===== src/rtl/tft_pkg.sv =====
// ============================================================================
// Module   : tft_pkg
// Purpose  : Shared constants and types for the TFT bus arbiter slice:
//            arbiter state encoding, TFT byte width, dc polarities and
//            requester index assignments.
// Revision : 1.0 - initial release
// ============================================================================
`default_nettype none

package tft_pkg;

  // Arbiter state encoding
  typedef enum logic [1:0] {
    IDLE  = 2'd0,
    GRANT = 2'd1,
    DRAIN = 2'd2
  } tft_arb_state_t;

  localparam int TFT_DATA_W = 8;

  // dc line polarity on the TFT interface
  localparam logic TFT_DC_CMD  = 1'b0;
  localparam logic TFT_DC_DATA = 1'b1;

  // Requester slots; index 0 has the highest fixed priority
  localparam int REQ_INIT   = 0;
  localparam int REQ_SCENE  = 1;
  localparam int REQ_SPRITE = 2;

endpackage

`default_nettype wire


===== src/rtl/tft_arb_pick.sv =====
// ============================================================================
// Module   : tft_arb_pick
// Purpose  : Combinational one-hot picker choosing the next bus owner.
//            Default: lowest requesting index wins.
//            With TFT_ARB_ROUND_ROBIN_EN defined: search starts at the index
//            after the last owner and wraps modulo N_REQ.
// Ports    : req      - request vector
//            last     - index of the previous owner
//            pick     - one-hot winner (all zero when req is zero)
//            pick_idx - binary index of the winner
// Revision : 1.0 - initial release
// ============================================================================
`default_nettype none

module tft_arb_pick
  import tft_pkg::*;
#(
  parameter int N_REQ = 3,
  parameter int IDX_W = 2
) (
  input  logic [N_REQ-1:0] req,
  input  logic [IDX_W-1:0] last,
  output logic [N_REQ-1:0] pick,
  output logic [IDX_W-1:0] pick_idx
);

`ifdef TFT_ARB_ROUND_ROBIN_EN
  always_comb begin
    int cand;
    pick     = '0;
    pick_idx = '0;
    cand     = 0;
    // Walk from last+1 around to last itself; first hit wins
    for (int k = 1; k <= N_REQ; k++) begin
      cand = (int'(last) + k) % N_REQ;
      if ((pick == '0) && req[cand]) begin
        pick[cand] = 1'b1;
        pick_idx   = IDX_W'(cand);
      end
    end
  end
`else
  logic unused_last;
  assign unused_last = ^last;

  always_comb begin
    pick     = '0;
    pick_idx = '0;
    // Scan downward so the lowest set index is the final assignment
    for (int i = N_REQ - 1; i >= 0; i--) begin
      if (req[i]) begin
        pick     = '0;
        pick[i]  = 1'b1;
        pick_idx = IDX_W'(i);
      end
    end
  end
`endif

endmodule

`default_nettype wire


===== src/rtl/tft_bus_arbiter.sv =====
// ============================================================================
// Module   : tft_bus_arbiter
// Purpose  : Burst-level arbiter sharing one SPI TFT byte transmitter among
//            N_REQ requesters. An owner keeps the bus for its whole burst so
//            window commands and pixel streams never interleave.
//            Optional macro TFT_ARB_ROUND_ROBIN_EN selects round-robin
//            selection instead of fixed lowest-index priority.
// Ports    : clk, rst (async, active-low)
//            req/req_dc/req_data/req_transmit - per-requester inputs
//            grant (one-hot owner), req_busy (per-requester busy view)
//            tft_busy in; tft_dc/tft_data/tft_transmit registered out
//            bus_idle, protocol_err (sticky)
// Revision : 1.0 - initial release
// ============================================================================
`default_nettype none

module tft_bus_arbiter
  import tft_pkg::*;
#(
  parameter int N_REQ      = 3,
  parameter int DATA_W     = TFT_DATA_W,
  parameter int GAP_CYCLES = 1
) (
  input  logic                    clk,
  input  logic                    rst,
  input  logic [N_REQ-1:0]        req,
  input  logic [N_REQ-1:0]        req_dc,
  input  logic [N_REQ*DATA_W-1:0] req_data,
  input  logic [N_REQ-1:0]        req_transmit,
  output logic [N_REQ-1:0]        grant,
  output logic [N_REQ-1:0]        req_busy,
  input  logic                    tft_busy,
  output logic                    tft_dc,
  output logic [DATA_W-1:0]       tft_data,
  output logic                    tft_transmit,
  output logic                    bus_idle,
  output logic                    protocol_err
);

  localparam int IDX_W = (N_REQ > 1) ? $clog2(N_REQ) : 1;

  tft_arb_state_t    state;
  logic [3:0]        gap_cnt;
  logic [IDX_W-1:0]  last_owner;

  logic [N_REQ-1:0]  pick;
  logic [IDX_W-1:0]  pick_idx;
  logic              owner_strobe;
  logic              owner_req;
  logic              owner_busy;
  logic              owner_dc;
  logic [DATA_W-1:0] owner_data;
  logic              err_now;

  tft_arb_pick #(
    .N_REQ (N_REQ),
    .IDX_W (IDX_W)
  ) u_pick (
    .req      (req),
    .last     (last_owner),
    .pick     (pick),
    .pick_idx (pick_idx)
  );

  // AND-OR mux of the owner's lanes; grant is one-hot or zero
  always_comb begin
    owner_dc   = 1'b0;
    owner_data = '0;
    for (int i = 0; i < N_REQ; i++) begin
      if (grant[i]) begin
        owner_dc   = req_dc[i];
        owner_data = req_data[i*DATA_W +: DATA_W];
      end
    end
  end

  assign owner_strobe = |(req_transmit & grant);
  assign owner_req    = |(req & grant);
  // tft_transmit covers the cycle before the transmitter raises tft_busy
  assign owner_busy   = tft_busy | tft_transmit;

  assign err_now = (|(req_transmit & ~grant))
                 | (owner_strobe & owner_busy)
                 | ((state == GRANT) & owner_strobe & ~owner_req);

  for (genvar g = 0; g < N_REQ; g++) begin : g_req_busy
    assign req_busy[g] = grant[g] ? owner_busy : 1'b1;
  end

  assign bus_idle = (state == IDLE) & ~tft_transmit & ~tft_busy;

  always_ff @(posedge clk or negedge rst) begin
    if (!rst) begin
      state        <= IDLE;
      grant        <= '0;
      gap_cnt      <= '0;
      last_owner   <= IDX_W'(N_REQ - 1);
      tft_transmit <= 1'b0;
      tft_dc       <= TFT_DC_DATA;
      tft_data     <= '0;
      protocol_err <= 1'b0;
    end else begin
      tft_transmit <= 1'b0;
      if (err_now) begin
        protocol_err <= 1'b1;
      end
      case (state)
        IDLE: begin
          if (gap_cnt != 4'd0) begin
            gap_cnt <= gap_cnt - 4'd1;
          end else if (|req) begin
            grant      <= pick;
            last_owner <= pick_idx;
            state      <= GRANT;
          end
        end
        GRANT: begin
          if (owner_strobe && !owner_busy) begin
            tft_transmit <= 1'b1;
            tft_dc       <= owner_dc;
            tft_data     <= owner_data;
          end
          // A strobe coinciding with the release is still forwarded above
          if (!owner_req) begin
            state <= DRAIN;
          end
        end
        DRAIN: begin
          if (!tft_transmit && !tft_busy) begin
            grant   <= '0;
            gap_cnt <= 4'(GAP_CYCLES);
            state   <= IDLE;
          end
        end
        default: begin
          grant <= '0;
          state <= IDLE;
        end
      endcase
    end
  end

endmodule

`default_nettype wire


===== config.mk =====
export PLATFORM = ihp-sg13g2
export DESIGN_NAME = tft_bus_arbiter
export DESIGN_NICKNAME = d
export VERILOG_FILES = /design/src/rtl/tft_pkg.sv /design/src/rtl/tft_arb_pick.sv /design/src/rtl/tft_bus_arbiter.sv
export SDC_FILE = /design/constraint.sdc
export NUM_CORES = 1
export LEC_CHECK = 0
export BUFFER_PORTS_ARGS = -buffer_cell sg13g2_buf_1
export CORE_ASPECT_RATIO = 0.75
export CORE_MARGIN = 20
export CORE_UTILIZATION = 35
export CTS_CLUSTER_SIZE = 8
export DETAILED_ROUTE_END_ITERATION = 8
export PLACE_DENSITY = 0.69
export SLEW_MARGIN = 5
export SYNTH_ARGS = -nofsm -noshare
export SYNTH_HDL_FRONTEND = slang
export SYNTH_SLANG_ARGS = --single-unit

===== constraint.sdc =====
create_clock -name clk -period 2 [get_ports clk]
set_clock_uncertainty 0.1 [all_clocks]
set_input_delay 0.2 -clock clk [delete_from_list [all_inputs] [get_ports clk]]
set_output_delay 0.2 -clock clk [all_outputs]
set_load 0.005 [all_outputs]

### After elaboration in Yosys (flattened, before gate mapping)

Index checks and enable logic that the tools add are counted.

* input bits: 36
* output and inout port bits: 18
* bits in registers: 20
* word-level logic and storage cells: 73

* bitwise operators: 16
* reduce and logical (&&, ||, !) cells: 16
* eq/ne operators: 7
* add/subtract/negate cells: 1
* multiplexer cells: 26

Operators with widths (count)
* two-way mux 8 bit: 3
* two-way mux 3 bit: 6
* OR reduction 3 bit: 4
* bitwise AND 3 bit: 3
* one-hot mux 3 bit (3 select lines): 1
* two-way mux 1 bit: 8
* two-way mux 2 bit: 4
* two-way mux 4 bit: 2
* one-hot mux 4 bit (2 select lines): 1
* AND reduction 4 bit: 2
* != test 2 bit, second input constant: 3
* one-hot mux 2 bit (3 select lines): 1
* bitwise AND 1 bit: 5
* != test 2 x 1 -> 1 bit, second input constant: 2
* inverter 1 bit: 4
* nonzero test 4 bit: 1
* subtractor 4 x 1 -> 4 bit, second input constant: 1
* logical NOT 1 bit: 3
* inverter 3 bit: 1
* bitwise OR 1 bit: 3
* AND reduction 3 bit: 1
* equality test 2 x 1 -> 1 bit, second input constant: 1
* equality test 2 bit, second input constant: 1
* logical AND 1 bit: 2
* other kinds (3): 3

### Longest topological paths before layout

Gate-level depths: netlist (run 1).

* depth in word-level cells: 6
* mapped depth: 6
* depth with buffers taken out: 4

### Hierarchy

From an unflattened synthesis (run 1), not the netlist that was laid out.

* cells, all modules: 134
* area, all modules: 2195.3 um^2

By module, submodules not included
* tft_bus_arbiter: times used 1, cells an instance 128, seq. area each 1077.8 um^2, area each 2140.8 um^2
* tft_arb_pick: times used 1, cells an instance 6, seq. area each 0.0 um^2, area each 54.4 um^2

### Least setup slack after synthesis (run 1)

No wires, ideal clock.

* kind: reg-to-reg
* start point: register gap_cnt[0]
* end point: register grant[0]
* arrival time: 0.732 ns
* stages on the path, launching flop included: 6
* library setup time: 0.122 ns
* required time: 1.778 ns
* buffers on the path: 1
* slack: 1.046 ns
* clock period less this slack: 0.954 ns
* path through: dfrbpq_1 nor4_2 and2_1 buf_2 nor2b_1 o21ai_1

* cells in the longest elaborated chain, start to end: 3

Ends and longest elaborated chain
* start, declared: line tft_bus_arbiter.sv:43 `logic [3:0] gap_cnt;`
* start signal, assigned: line tft_bus_arbiter.sv:110 `gap_cnt <= gap_cnt - 4'd1;`
* start signal, assigned: line tft_bus_arbiter.sv:131 `gap_cnt <= 4'(GAP_CYCLES);`
* nonzero test 4 bit: line tft_bus_arbiter.sv:109 `if (gap_cnt != 4'd0) begin`
* != test 2 bit (no line)
* AND reduction 4 bit (no line)
* end signal, assigned: line tft_bus_arbiter.sv:112 `grant <= pick;`
* end, declared: line tft_bus_arbiter.sv:30 `output logic [N_REQ-1:0] grant,`

Every way passes these cells.
A chain may end at the register's enable or synchronous reset.

### Final worst setup path (run 1)

* start point: register grant[0]
* end point: register tft_data[7]

* cells in the longest elaborated chain, start to end: 4
* elaborated cells on any way between the ends: 7
* classes of those cells: mux: 3; bitwise: 1; reduce/logical: 3

Ends and longest elaborated chain
* bitwise AND 3 bit: line tft_bus_arbiter.sv:77 `assign owner_strobe = |(req_transmit & grant);`
* OR reduction 3 bit: line tft_bus_arbiter.sv:77
* logical AND 1 bit: line tft_bus_arbiter.sv:118 `if (owner_strobe && !owner_busy) begin`
* AND reduction 2 bit (no line)
* end signal, assigned: line tft_bus_arbiter.sv:121 `tft_data <= owner_data;`
* end, declared: line tft_bus_arbiter.sv:34 `output logic [DATA_W-1:0] tft_data,`

Several ways; a longest one is shown, not always the timed one.

==> metrics.txt, run 1 <==
Setup crit end kind=flip-flop; Finish-stage setup viols=0; Slew @ Worst Pin=299 ps; Hold Path Origin=req[0]; multiplexer share of the synthesized area=0.0771; Metal3 routed WL=1.88 mm; global route total overflow=0; Worst Setup SP=grant[0]; Avg Cell Area, Syn=16.0 sq um; count leader, synth=dfrbpq_1; GR peak layer=Metal2; max-fanout violation count=0; Crit path largest cell delay=270 ps; clk root buf=buf_4; dpl hpwl=4.03 mm; Pre-antenna DRT Iters=4; H-Tree Depth=2; ys flop type=dfrbpq_1; GRT Overall Usage=0.0490; Worst setup endpoint=tft_data[7]; Layout fillers=381; CP Cell Sequence=a22oi_1 -> nand2_1 -> nand3_1 -> buf_1 -> mux2_1; postcts setup bufs=0; Worst Path Required=1970 ps; Post-Synthesis Cell Area=2120 sq um; # Taps=0; reg-to-reg critical path startpoint=grant[0]; Worst path slowest cell=nand3_1; # port buffers=53; post-synth top area cell=dfrbpq_1; drt drc=0; largest net degree at the start of global routing=9; post-synthesis compound-gate area fraction=0.191; Syn Nets=168; Clk Latency, worst-skew pair=180 ps; cts bufs inserted=5; maximum fanout along the worst path=6; Max IR drop VDD=0.00298 V; share of cells above drive strength 1=0.0417; synth top area cells=dfrbpq_1 (46%), mux2_1 (7.7%), a21oi_1 (6.0%), o21ai_1 (5.1%), nand3b_1 (4.8%); r2r endpoint=tft_data[7]; I/O Pins=54; maximum capacitance violations=0; PostCTS Resize Cnt=0; WP data arrival=1210 ps; Final Hold Vio Count=0; wire length on Metal2=2.73 mm; r2r setup slk=760 ps; Leakage=204 nW; core area=5740 sq um; Via density=5.63; final hold slack=133 ps; clk sinks=20; most instantiated cells after synthesis=dfrbpq_1 (20), a21oi_1 (14), inv_1 (12), o21ai_1 (12), nand2_1 (10); post-synthesis xor/xnor area fraction=0; area grow syn2layout=20.7%; GRT Metal3 Usage=0.0688; first-pass GRT wire length=7.48 mm; f_max=0.808 GHz; drt first-iter violations=43; RSZ-0062 raised after global routing=false; die footprint=13,900 sq um; clock buffer depth=2; number of diodes=0; chip height=107 microns; Worst-path clk slew=40 ps; register area share after synthesis=0.463; Cells after Synth=132; Final Critical Period=1240 ps; die width=130 microns; DR WL/cell=24.6 microns; CTS tree=built; CP Class=reg2reg; antenna violations before repair=0; ANT nets after route=0; via count=1,081; worst r2r path cells=5; Final nets=230; Metal4 WL post-DR=107 microns; Rows=17; period utilization=0.619; relative slew slack=0.881; area of the multi-input gates=974 sq um; total wire length=4.72 mm; number of hold buffers added after cts=0; Fin Setup TNS=0 ps; vias in the first global route=1,171; library cells used by synthesis=25; combinational family with the most area after synthesis=simple AND/OR/NAND/NOR gates; Metal2 Usage GRT=0.139; outcome=complete, no violations; Yosys top cell area share=0.463; Hold Crit Class=in2reg; synth warn=1; CP Launch Type=flip-flop; simple-gate share of the synthesized area=0.192; Initial Utilization=0.369; Seq cells post-synth=20; Slew Viols, Final=0; storage element area=980 sq um; GP Congestion=0.494; GR Util Metal4=0; PD cells=577 nW/um^2
-- area by class of cell --
| class | count | share of cell area |
|---|---|---|
| sequential | 20 | 0.383 |
| multi-input combinational | 91 | 0.381 |
| clock buffer | 5 | 0.0284 |
| timing repair buffer | 64 | 0.182 |
| inverter | 12 | 0.0256 |
-- critical path, delay by kind of cell (launching register included) --
kind / cells / cell delay (ps)
AO/OA/AOI/OAI: 1 / 100
buffers and inverters: 1 / 210
multiplexers: 1 / 160
flip-flops: 1 / 220
AND/OR/NAND/NOR: 2 / 340
-- cells in the final DEF (no fill, tap or decap) --
cell,synthesis,routed
nor2b_1,3,3
nor2_1,4,4
inv_1,12,12
nor3_1,2,2
nand3b_1,8,8
mux2_1,9,9
a221oi_1,4,4
nor4_1,2,2
nand3_1,3,3
buf_4,1,5
buf_1,2,64
and2_1,3,3
nor2b_2,1,1
or2_1,1,1
a21oi_1,14,14
a22oi_1,9,9
nand2_1,10,10
nor4_2,1,1
o21ai_1,12,12
dfrbpq_1,20,20
nand2b_1,3,3
a21o_1,1,1
nor2_2,1,1
-- how the worst min path moves through the flow --
stage	endpoint	slack, ps	cells after the start
4_1_cts	grant[0]	120	3
6_report	grant[0]	130	3
3_5_place_dp	gap_cnt[3]	200	2
3_3_place_gp	protocol_err	190	2
5_1_grt	grant[1]	140	3
2_1_floorplan	gap_cnt[3]	180	2
-- registers in the layout, summed over array words and instances (netlist names) --
name          count
tft_transmit      1
gap_cnt           4
protocol_err      1
grant             3
tft_dc            1
state             2
tft_data          8
-- power by group --
part | internal [mW] | switching, mW | total [mW]
logic | 0.245 | 0.266 | 0.511
clock network | 0.0917 | 0.0813 | 0.173
registers | 0.726 | 0.0659 | 0.792
total | 1.06 | 0.413 | 1.48
-- cell families (layout without fill, tap and decap cells) --
kind of cell           Yosys count  count (layout)
AND/OR/NAND/NOR                 42              42
multiplexers                     9               9
buffers and inverters           21              81
AO/OA/AOI/OAI                   40              40
flip-flops                      20              20
-- per-stage QoR --
| stage | std cells | total power [mW] | instance area [sq um] | setup slack [ps] | util |
|---|---|---|---|---|---|
| after global placement | 187 | 1.32 | 2480 | 741 | 0.433 |
| after global routing | 192 | 1.58 | 2560 | 651 | 0.446 |
| after floorplan | 132 | 1.16 | 2120 | 1050 | - |
| final | 192 | 1.48 | 2560 | 762 | 0.446 |
| after detailed placement | 187 | 1.32 | 2480 | 691 | 0.433 |
| after CTS | 192 | 1.49 | 2560 | 742 | 0.446 |
-- routing by layer --
layer / share of wire / vias up
Metal1: - / 604
Metal2: 0.58 / 459
Metal3: 0.40 / 18
Metal4: 0.023 / 0
Metal5: 0 / -
(Power assumes the default switching activity.)
==> run 2, diff against run 1 <==
--- a/config.mk
+++ b/config.mk
@@ -5,13 +5,14 @@
 export SDC_FILE = /design/constraint.sdc
 export NUM_CORES = 1
 export LEC_CHECK = 0
+export ABC_AREA = 1
 export BUFFER_PORTS_ARGS = -buffer_cell sg13g2_buf_1
 export CORE_ASPECT_RATIO = 0.75
 export CORE_MARGIN = 20
 export CORE_UTILIZATION = 35
 export CTS_CLUSTER_SIZE = 8
 export DETAILED_ROUTE_END_ITERATION = 8
-export PLACE_DENSITY = 0.69
+export PLACE_DENSITY = 0.68
 export SLEW_MARGIN = 5
 export SYNTH_ARGS = -nofsm -noshare
 export SYNTH_HDL_FRONTEND = slang
==> constraint.sdc (replaced) <==
create_clock -name clk -period 1.15 [get_ports clk]
set_clock_uncertainty 0.1 [all_clocks]
set_input_delay 0.115 -clock clk [delete_from_list [all_inputs] [get_ports clk]]
set_output_delay 0.115 -clock clk [all_outputs]
set_load 0.005 [all_outputs]
==> run 2 against run 1 <==
Maximum frequency up 19%. Final cell count increased by 23%. First-iteration DRC count increased by 14%. Sequential power is 83% higher. Critical path depth grew 1. Largest cell class unchanged.
==> metrics.txt, run 2 <==
clock buffer depth=2 (unchanged); largest net degree at the start of global routing=9 (unchanged); Initial Utilization=0.370 (+0.00108); Slew @ Worst Pin=171 ps (-128 ps); most frequent cells in the layout=buf_1 (68), nand2_1 (46), inv_1 (28); H-Tree Depth=2 (unchanged); # Taps=0 (unchanged); ys flop type=dfrbpq_1; Final Hold Vio Count=0 (unchanged); max reg flops=8 (unchanged); CP Launch Type=flip-flop; placed cells=232 (+24%); Clk Latency, worst-skew pair=190 ps (about the same); Worst-path clk slew=40 ps (about the same); ANT nets after route=0 (unchanged); outcome=complete, no violations; cts bufs inserted=5 (unchanged); via count=1,257 (+16%); chip height=108 microns (+0.43%); Slew Viols, Final=0 (unchanged); drt drc=0 (unchanged); Worst Path Required=1120 ps (-850 ps); pre-CTS WS=88.8 ps (-603 ps); Yosys top cell area share=0.457 (-0.00626); design area=2710 sq um (+6.0%); maximum capacitance violations=0 (unchanged); core area=5800 sq um (+1.1%); share of cells above drive strength 1=0.0802 (+0.0385); final hold slack=54.0 ps (-79.4 ps); area grow syn2layout=26.3%; Max IR drop VDD=0.00778 V (+160%); Final Critical Period=1040 ps (-198 ps); Leakage=201 nW (-1.5%); period utilization=0.904 (+0.285); multiplexer share of the synthesized area=0 (-0.0771); top flop regs=tft_data: 8 flops, gap_cnt: 4 flops, grant: 3 flops; GP Congestion=0.561 (+14%); combinational family with the most area after synthesis=simple AND/OR/NAND/NOR gates; vias in the first global route=1,325 (+13%); GRT Overall Usage=0.0537 (+0.00475); RSZ-0062 raised after global routing=false; postcts setup bufs=0 (unchanged); post-synthesis compound-gate area fraction=0.158 (-0.0330); dpl hpwl=4.22 mm (+4.9%); drt first-iter violations=49 (+14%); Pre-antenna DRT Iters=4 (unchanged); Rows=17 (unchanged); Setup crit end kind=flip-flop; library cells used by synthesis=22 (-12%); commonest non-fill, non-tap cell in the layout=buf_1; DR WL/cell=21.1 microns (-14%); Final Util=0.467 (+0.0219); Hold Crit Class=in2reg; Non-Filler Instances=237 (+23%); Finish-stage setup viols=0 (unchanged); Cells after Synth=164 (+24%); WP data arrival=1010 ps (-200 ps); register area share after synthesis=0.457 (-0.00626); Avg Cell Area, Syn=13.1 sq um (-18%); die width=130 microns (+0.47%); die footprint=14,100 sq um (+0.90%); PD cells=1080 nW/um^2 (+87%); I/O Pins=54 (unchanged); CTS tree=built; Setup WS post-layout=110 ps (-652 ps); total chip power=2.93 mW (+98%); post-synthesis xor/xnor area fraction=0.00676 (+0.00676); simple-gate share of the synthesized area=0.274 (+0.0819); Post-Synthesis Cell Area=2150 sq um (+1.4%); clk sinks=20 (unchanged); Final nets=275 (+20%); Fin Setup TNS=0 ps (unchanged); first-pass GRT wire length=8.22 mm (+9.9%); number of diodes=0 (unchanged); global route total overflow=0 (unchanged); synth warn=1 (unchanged); clk root buf=buf_4; maximum fanout along the worst path=7 (+1); Via density=5.30 (-5.8%); total wire length=5.00 mm (+6.1%); Syn Nets=200 (+19%); # port buffers=53 (unchanged); f_max=0.962 GHz (+19%); max-fanout violation count=0 (unchanged); Biggest register=tft_data; synth top area cells=dfrbpq_1 (46%), nand2_1 (16%), inv_1 (7.1%), a21oi_1 (5.5%), o21ai_1 (5.1%); DP Area=2630 sq um (+5.7%); CP Class=reg2reg; most instantiated cells after synthesis=nand2_1 (46), inv_1 (28), dfrbpq_1 (20); relative slew slack=0.932 (+0.0511); antenna violations before repair=0 (unchanged); Seq cells post-synth=20 (unchanged); count leader, synth=nand2_1; post-synth top area cell=dfrbpq_1
run 2: cell count changes after synthesis, moves of 3 or more:
cell,previous run,this run
nor2_1,4,8
buf_2,5,1
nand2_1,10,46
nand3b_1,8,0
nand2b_1,3,0
inv_1,12,28
mux2_1,9,0
a221oi_1,4,0
nand3_1,3,6
nand4_1,0,5
run 2: cells by family after synthesis:
family          count (synthesis)
flops                          20
xor+xnor                        1
compound gates                 35
simple gates                   73
buf+inv                        35
run 2: final timing paths:
kind	startpoint	to	slack (ps)	depth (start not counted)
worst max register to register	state[0]	grant[1]	110	6
min in group asynchronous	rst	gap_cnt[3]	130	1
max in group asynchronous	rst	tft_dc	610	2
worst min register to register	gap_cnt[3]	gap_cnt[3]	180	2
worst max-delay path	state[0]	grant[1]	110	6
worst min-delay path	req[2]	grant[2]	50	3
run 2: final cells by class:
cell class,count,area [sq um]
Inverter,30,171
Multi-Input combinational cell,109,949
Sequential cell,20,980
Fill cell,374,3090
Clock buffer,5,72.6
Timing Repair Buffer,73,539
run 2: worst max-delay path, cell delays in order, from the launching register on:
cell,delay [ps]
dfrbpq_1,220
nor2_2,100
nor2b_1,90
nor2_1,140
nand3_1,160
nand2_1,60
nand2_1,50
run 2: power breakdown:
part	switching, mW	internal, mW
Combinational	0.693	0.476
Clock	0.149	0.160
Sequential	0.113	1.34
Total	0.955	1.97
run 2: repair_timing:
item | CTS | global route
setup endpoints to repair | 0 | 7
hold buffers | 0 | 0
endpoints found under the hold margin | 0 | 0
resized for setup | 0 | 5
run 2: routing by layer:
| layer | track usage | vias to the layer above | wire length (microns) |
|---|---|---|---|
| Metal1 | - | 690 | - |
| Metal2 | 0.130 | 557 | 2390 |
| Metal3 | 0.0910 | 10 | 2580 |
| Metal4 | 0 | 0 | 34 |
| Metal5 | 0 | - | 0 |
==> run 3, diff against run 2 <==
--- a/config.mk
+++ b/config.mk
@@ -12,7 +12,7 @@
 export CORE_UTILIZATION = 35
 export CTS_CLUSTER_SIZE = 8
 export DETAILED_ROUTE_END_ITERATION = 8
-export PLACE_DENSITY = 0.68
+export REMOVE_ABC_BUFFERS = 1
 export SLEW_MARGIN = 5
 export SYNTH_ARGS = -nofsm -noshare
 export SYNTH_HDL_FRONTEND = slang
==> run 3 against run 2 <==
Die area did not move. Combinational power barely moved. Largest power group unchanged. Maximum frequency down 1.8%. Final cell count up 2.1%. Critical path depth up 2. Utilization grew 0.94 points. Largest cell class unchanged. Clock-buffer cell count is the same. First-iteration DRC count is 35% higher. Worst hold slack got worse by 1.7 ps. Worst setup slack got worse by 19 ps. Sequential cell count unchanged. Critical path type unchanged. Routed wire length rose by 2.7%.
==> metrics.txt, run 3 (same netlist as run 2, synthesis figures left out) <==
vias in the first global route=1,400 (+5.7%); most used cell, CP=buf_2; Clk Latency, worst-skew pair=190 ps (about the same); total chip power=2.96 mW (+1.1%); Final Hold Vio Count=0 (unchanged); drt first-iter violations=66 (+35%); Via density=5.24 (-1.1%); via count=1,269 (+0.95%); CTS tree=built; area of the multi-input gates=945 sq um (-0.38%); Worst Hold End=grant[2]; Setup crit end kind=flip-flop; maximum fanout along the worst path=8 (+1); area grow syn2layout=28.8%; sw power=0.962 mW (+0.77%); share of power burned in combinational logic=0.406 (+0.007); Rows=17 (unchanged); largest net degree at the start of global routing=9 (unchanged); chip height=108 microns (unchanged); I/O Pins=54 (unchanged); number of diodes=0 (unchanged); clk root buf=buf_4; placed cells=236 (+1.7%); Final Critical Period=1060 ps (+19.2 ps); Hold Crit Class=in2reg; Max IR drop VDD=0.00811 V (+4.3%); max-fanout violation count=0 (unchanged); total wire length=5.14 mm (+2.7%); # port buffers=53 (unchanged); most frequent cells in the layout=buf_1 (69), nand2_1 (46), inv_1 (27); Biggest register=tft_data; first-pass GRT wire length=8.35 mm (+1.6%); Clk pwr share=0.105 (about the same); sw frac=0.325 (-0.00121); clock buffer depth=2 (unchanged); worst r2r path cells=8 (+2); Final Util=0.477 (+0.00939); dpl hpwl=4.31 mm (+2.0%); Initial Utilization=0.370 (unchanged); Fin Setup TNS=0 ps (unchanged); Slew Viols, Final=0 (unchanged); Leakage=198 nW (-1.5%); cts bufs inserted=5 (unchanged); antenna violations before repair=0 (unchanged); Layout fillers=374 (unchanged); top flop regs=tft_data: 8 flops, gap_cnt: 4 flops, grant: 3 flops; PD cells=1070 nW/um^2 (-0.85%); die footprint=14,100 sq um (unchanged); Setup WS post-layout=90.7 ps (-19.2 ps); Non-Filler Instances=242 (+2.1%); Finish-stage setup viols=0 (unchanged); period utilization=0.921 (+0.0167); H-Tree Depth=2 (unchanged); pre-CTS WS=-47.7 ps (-136 ps); CP Launch Type=flip-flop; GRT Overall Usage=0.0539 (+0.000221); Seq pwr share=0.488 (-0.007); Worst path slowest cell=dfrbpq_1; relative slew slack=0.913 (-0.0188); CP Cell Sequence=inv_4 -> nor2_2 -> inv_2 -> nor3_2 -> buf_2 -> buf_2 -> buf_1 -> o21ai_1; Cell Int Power=2.00 mW (+1.3%); clk sinks=20 (unchanged); RSZ-0062 raised after global routing=false; CP Class=reg2reg; GP Congestion=0.619 (+10%); Worst-path clk slew=40 ps (about the same); ANT nets after route=0 (unchanged); share of cells above drive strength 1=0.0992 (+0.0190); max reg flops=8 (unchanged); # Taps=0 (unchanged); outcome=complete, no violations; Final nets=280 (+1.8%); Pre-antenna DRT Iters=4 (unchanged); Hold Path Origin=req[2]; WP data arrival=1030 ps (+20 ps); hold path depth=3 (unchanged); storage element area=982 sq um (+0.19%); DR WL/cell=21.2 microns (+0.60%); Slew @ Worst Pin=218 ps (+47.2 ps); reg-to-reg critical path startpoint=state[0]; drt drc=0 (unchanged); Crit path largest cell delay=210 ps (about the same); commonest non-fill, non-tap cell in the layout=buf_1; maximum capacitance violations=0 (unchanged); r2r setup slk=90 ps (-20 ps); global route total overflow=0 (unchanged); die width=130 microns (unchanged); f_max=0.944 GHz (-1.8%); Worst Path Required=1120 ps (about the same); core area=5800 sq um (unchanged); r2r endpoint=tft_data[4]; number of hold buffers added after cts=0 (unchanged)
-- run 3: cell types whose count changed in the layout (fill, tap and decap cells not counted) --
cell      before  now
inv_2          1    2
nor2_2         4    3
nor2_1         6    7
dfrbpq_1      20   19
inv_1         28   27
buf_1         68   69
buf_2          5    7
dfrbpq_2       0    1
buf_4          5    7
-- run 3: cell type report --
| class | instances | area share |
|---|---|---|
| clock buffers | 5 | 0.0262 |
| multi-input cells | 109 | 0.342 |
| repair buffers | 78 | 0.215 |
| flip-flops and latches | 20 | 0.355 |
| inverters | 30 | 0.0623 |
-- run 3: critical path, delay by kind of cell, from the launching register on --
family / cells / cell delay [ps]
AO/OA/AOI/OAI: 1 / 50
buffers and inverters: 5 / 400
flip-flops: 1 / 210
AND/OR/NAND/NOR: 2 / 190
-- run 3: metal layers --
layer	part of all wire	vias to the layer above	track usage	wire [microns]
Metal1	-	701	-	-
Metal2	0.39	562	0.106	2020
Metal3	0.60	6	0.108	3090
Metal4	0.0058	0	0	30
Metal5	0	-	0	0
-- run 3: how the worst max path moves through the flow --
stage / startpoint / endpoint / slack [ps] / cells past startpoint
detailed placement: state[0] / tft_data[4] / -50 / 8
global route: state[1] / gap_cnt[1] / 5 / 6
floorplan: grant[2] / tft_dc / -100 / 6
global placement: grant[0] / tft_data[4] / 70 / 6
finish: state[0] / tft_data[4] / 90 / 8
CTS: state[0] / tft_data[6] / 20 / 8
-- run 3: power by group through the flow --
stage          registers [mW]  logic (mW)  clock network, mW
2_1_floorplan            1.49       0.652                  0
3_3_place_gp             1.44        1.19                  0
3_5_place_dp             1.45        1.19                  0
4_1_cts                  1.44        1.20              0.322
5_1_grt                  1.47        1.37              0.345
6_report                 1.45        1.20              0.312
-- run 3: through the flow --
stage / hold WS, ps / cell area (sq um)
finish: 52.4 / 2770
global route: 64.1 / 2770
CTS: 41.3 / 2750
detailed placement: 171 / 2670
global placement: 177 / 2660
floorplan: 112 / 2090
-- run 3: what timing repair did --
action / CTS / global route
endpoints found under the setup margin: 4 / 10
resized for setup: 1 / 5
setup buffers: 1 / 0
endpoints found under the hold margin: 0 / 0
pin swaps: 1 / 1
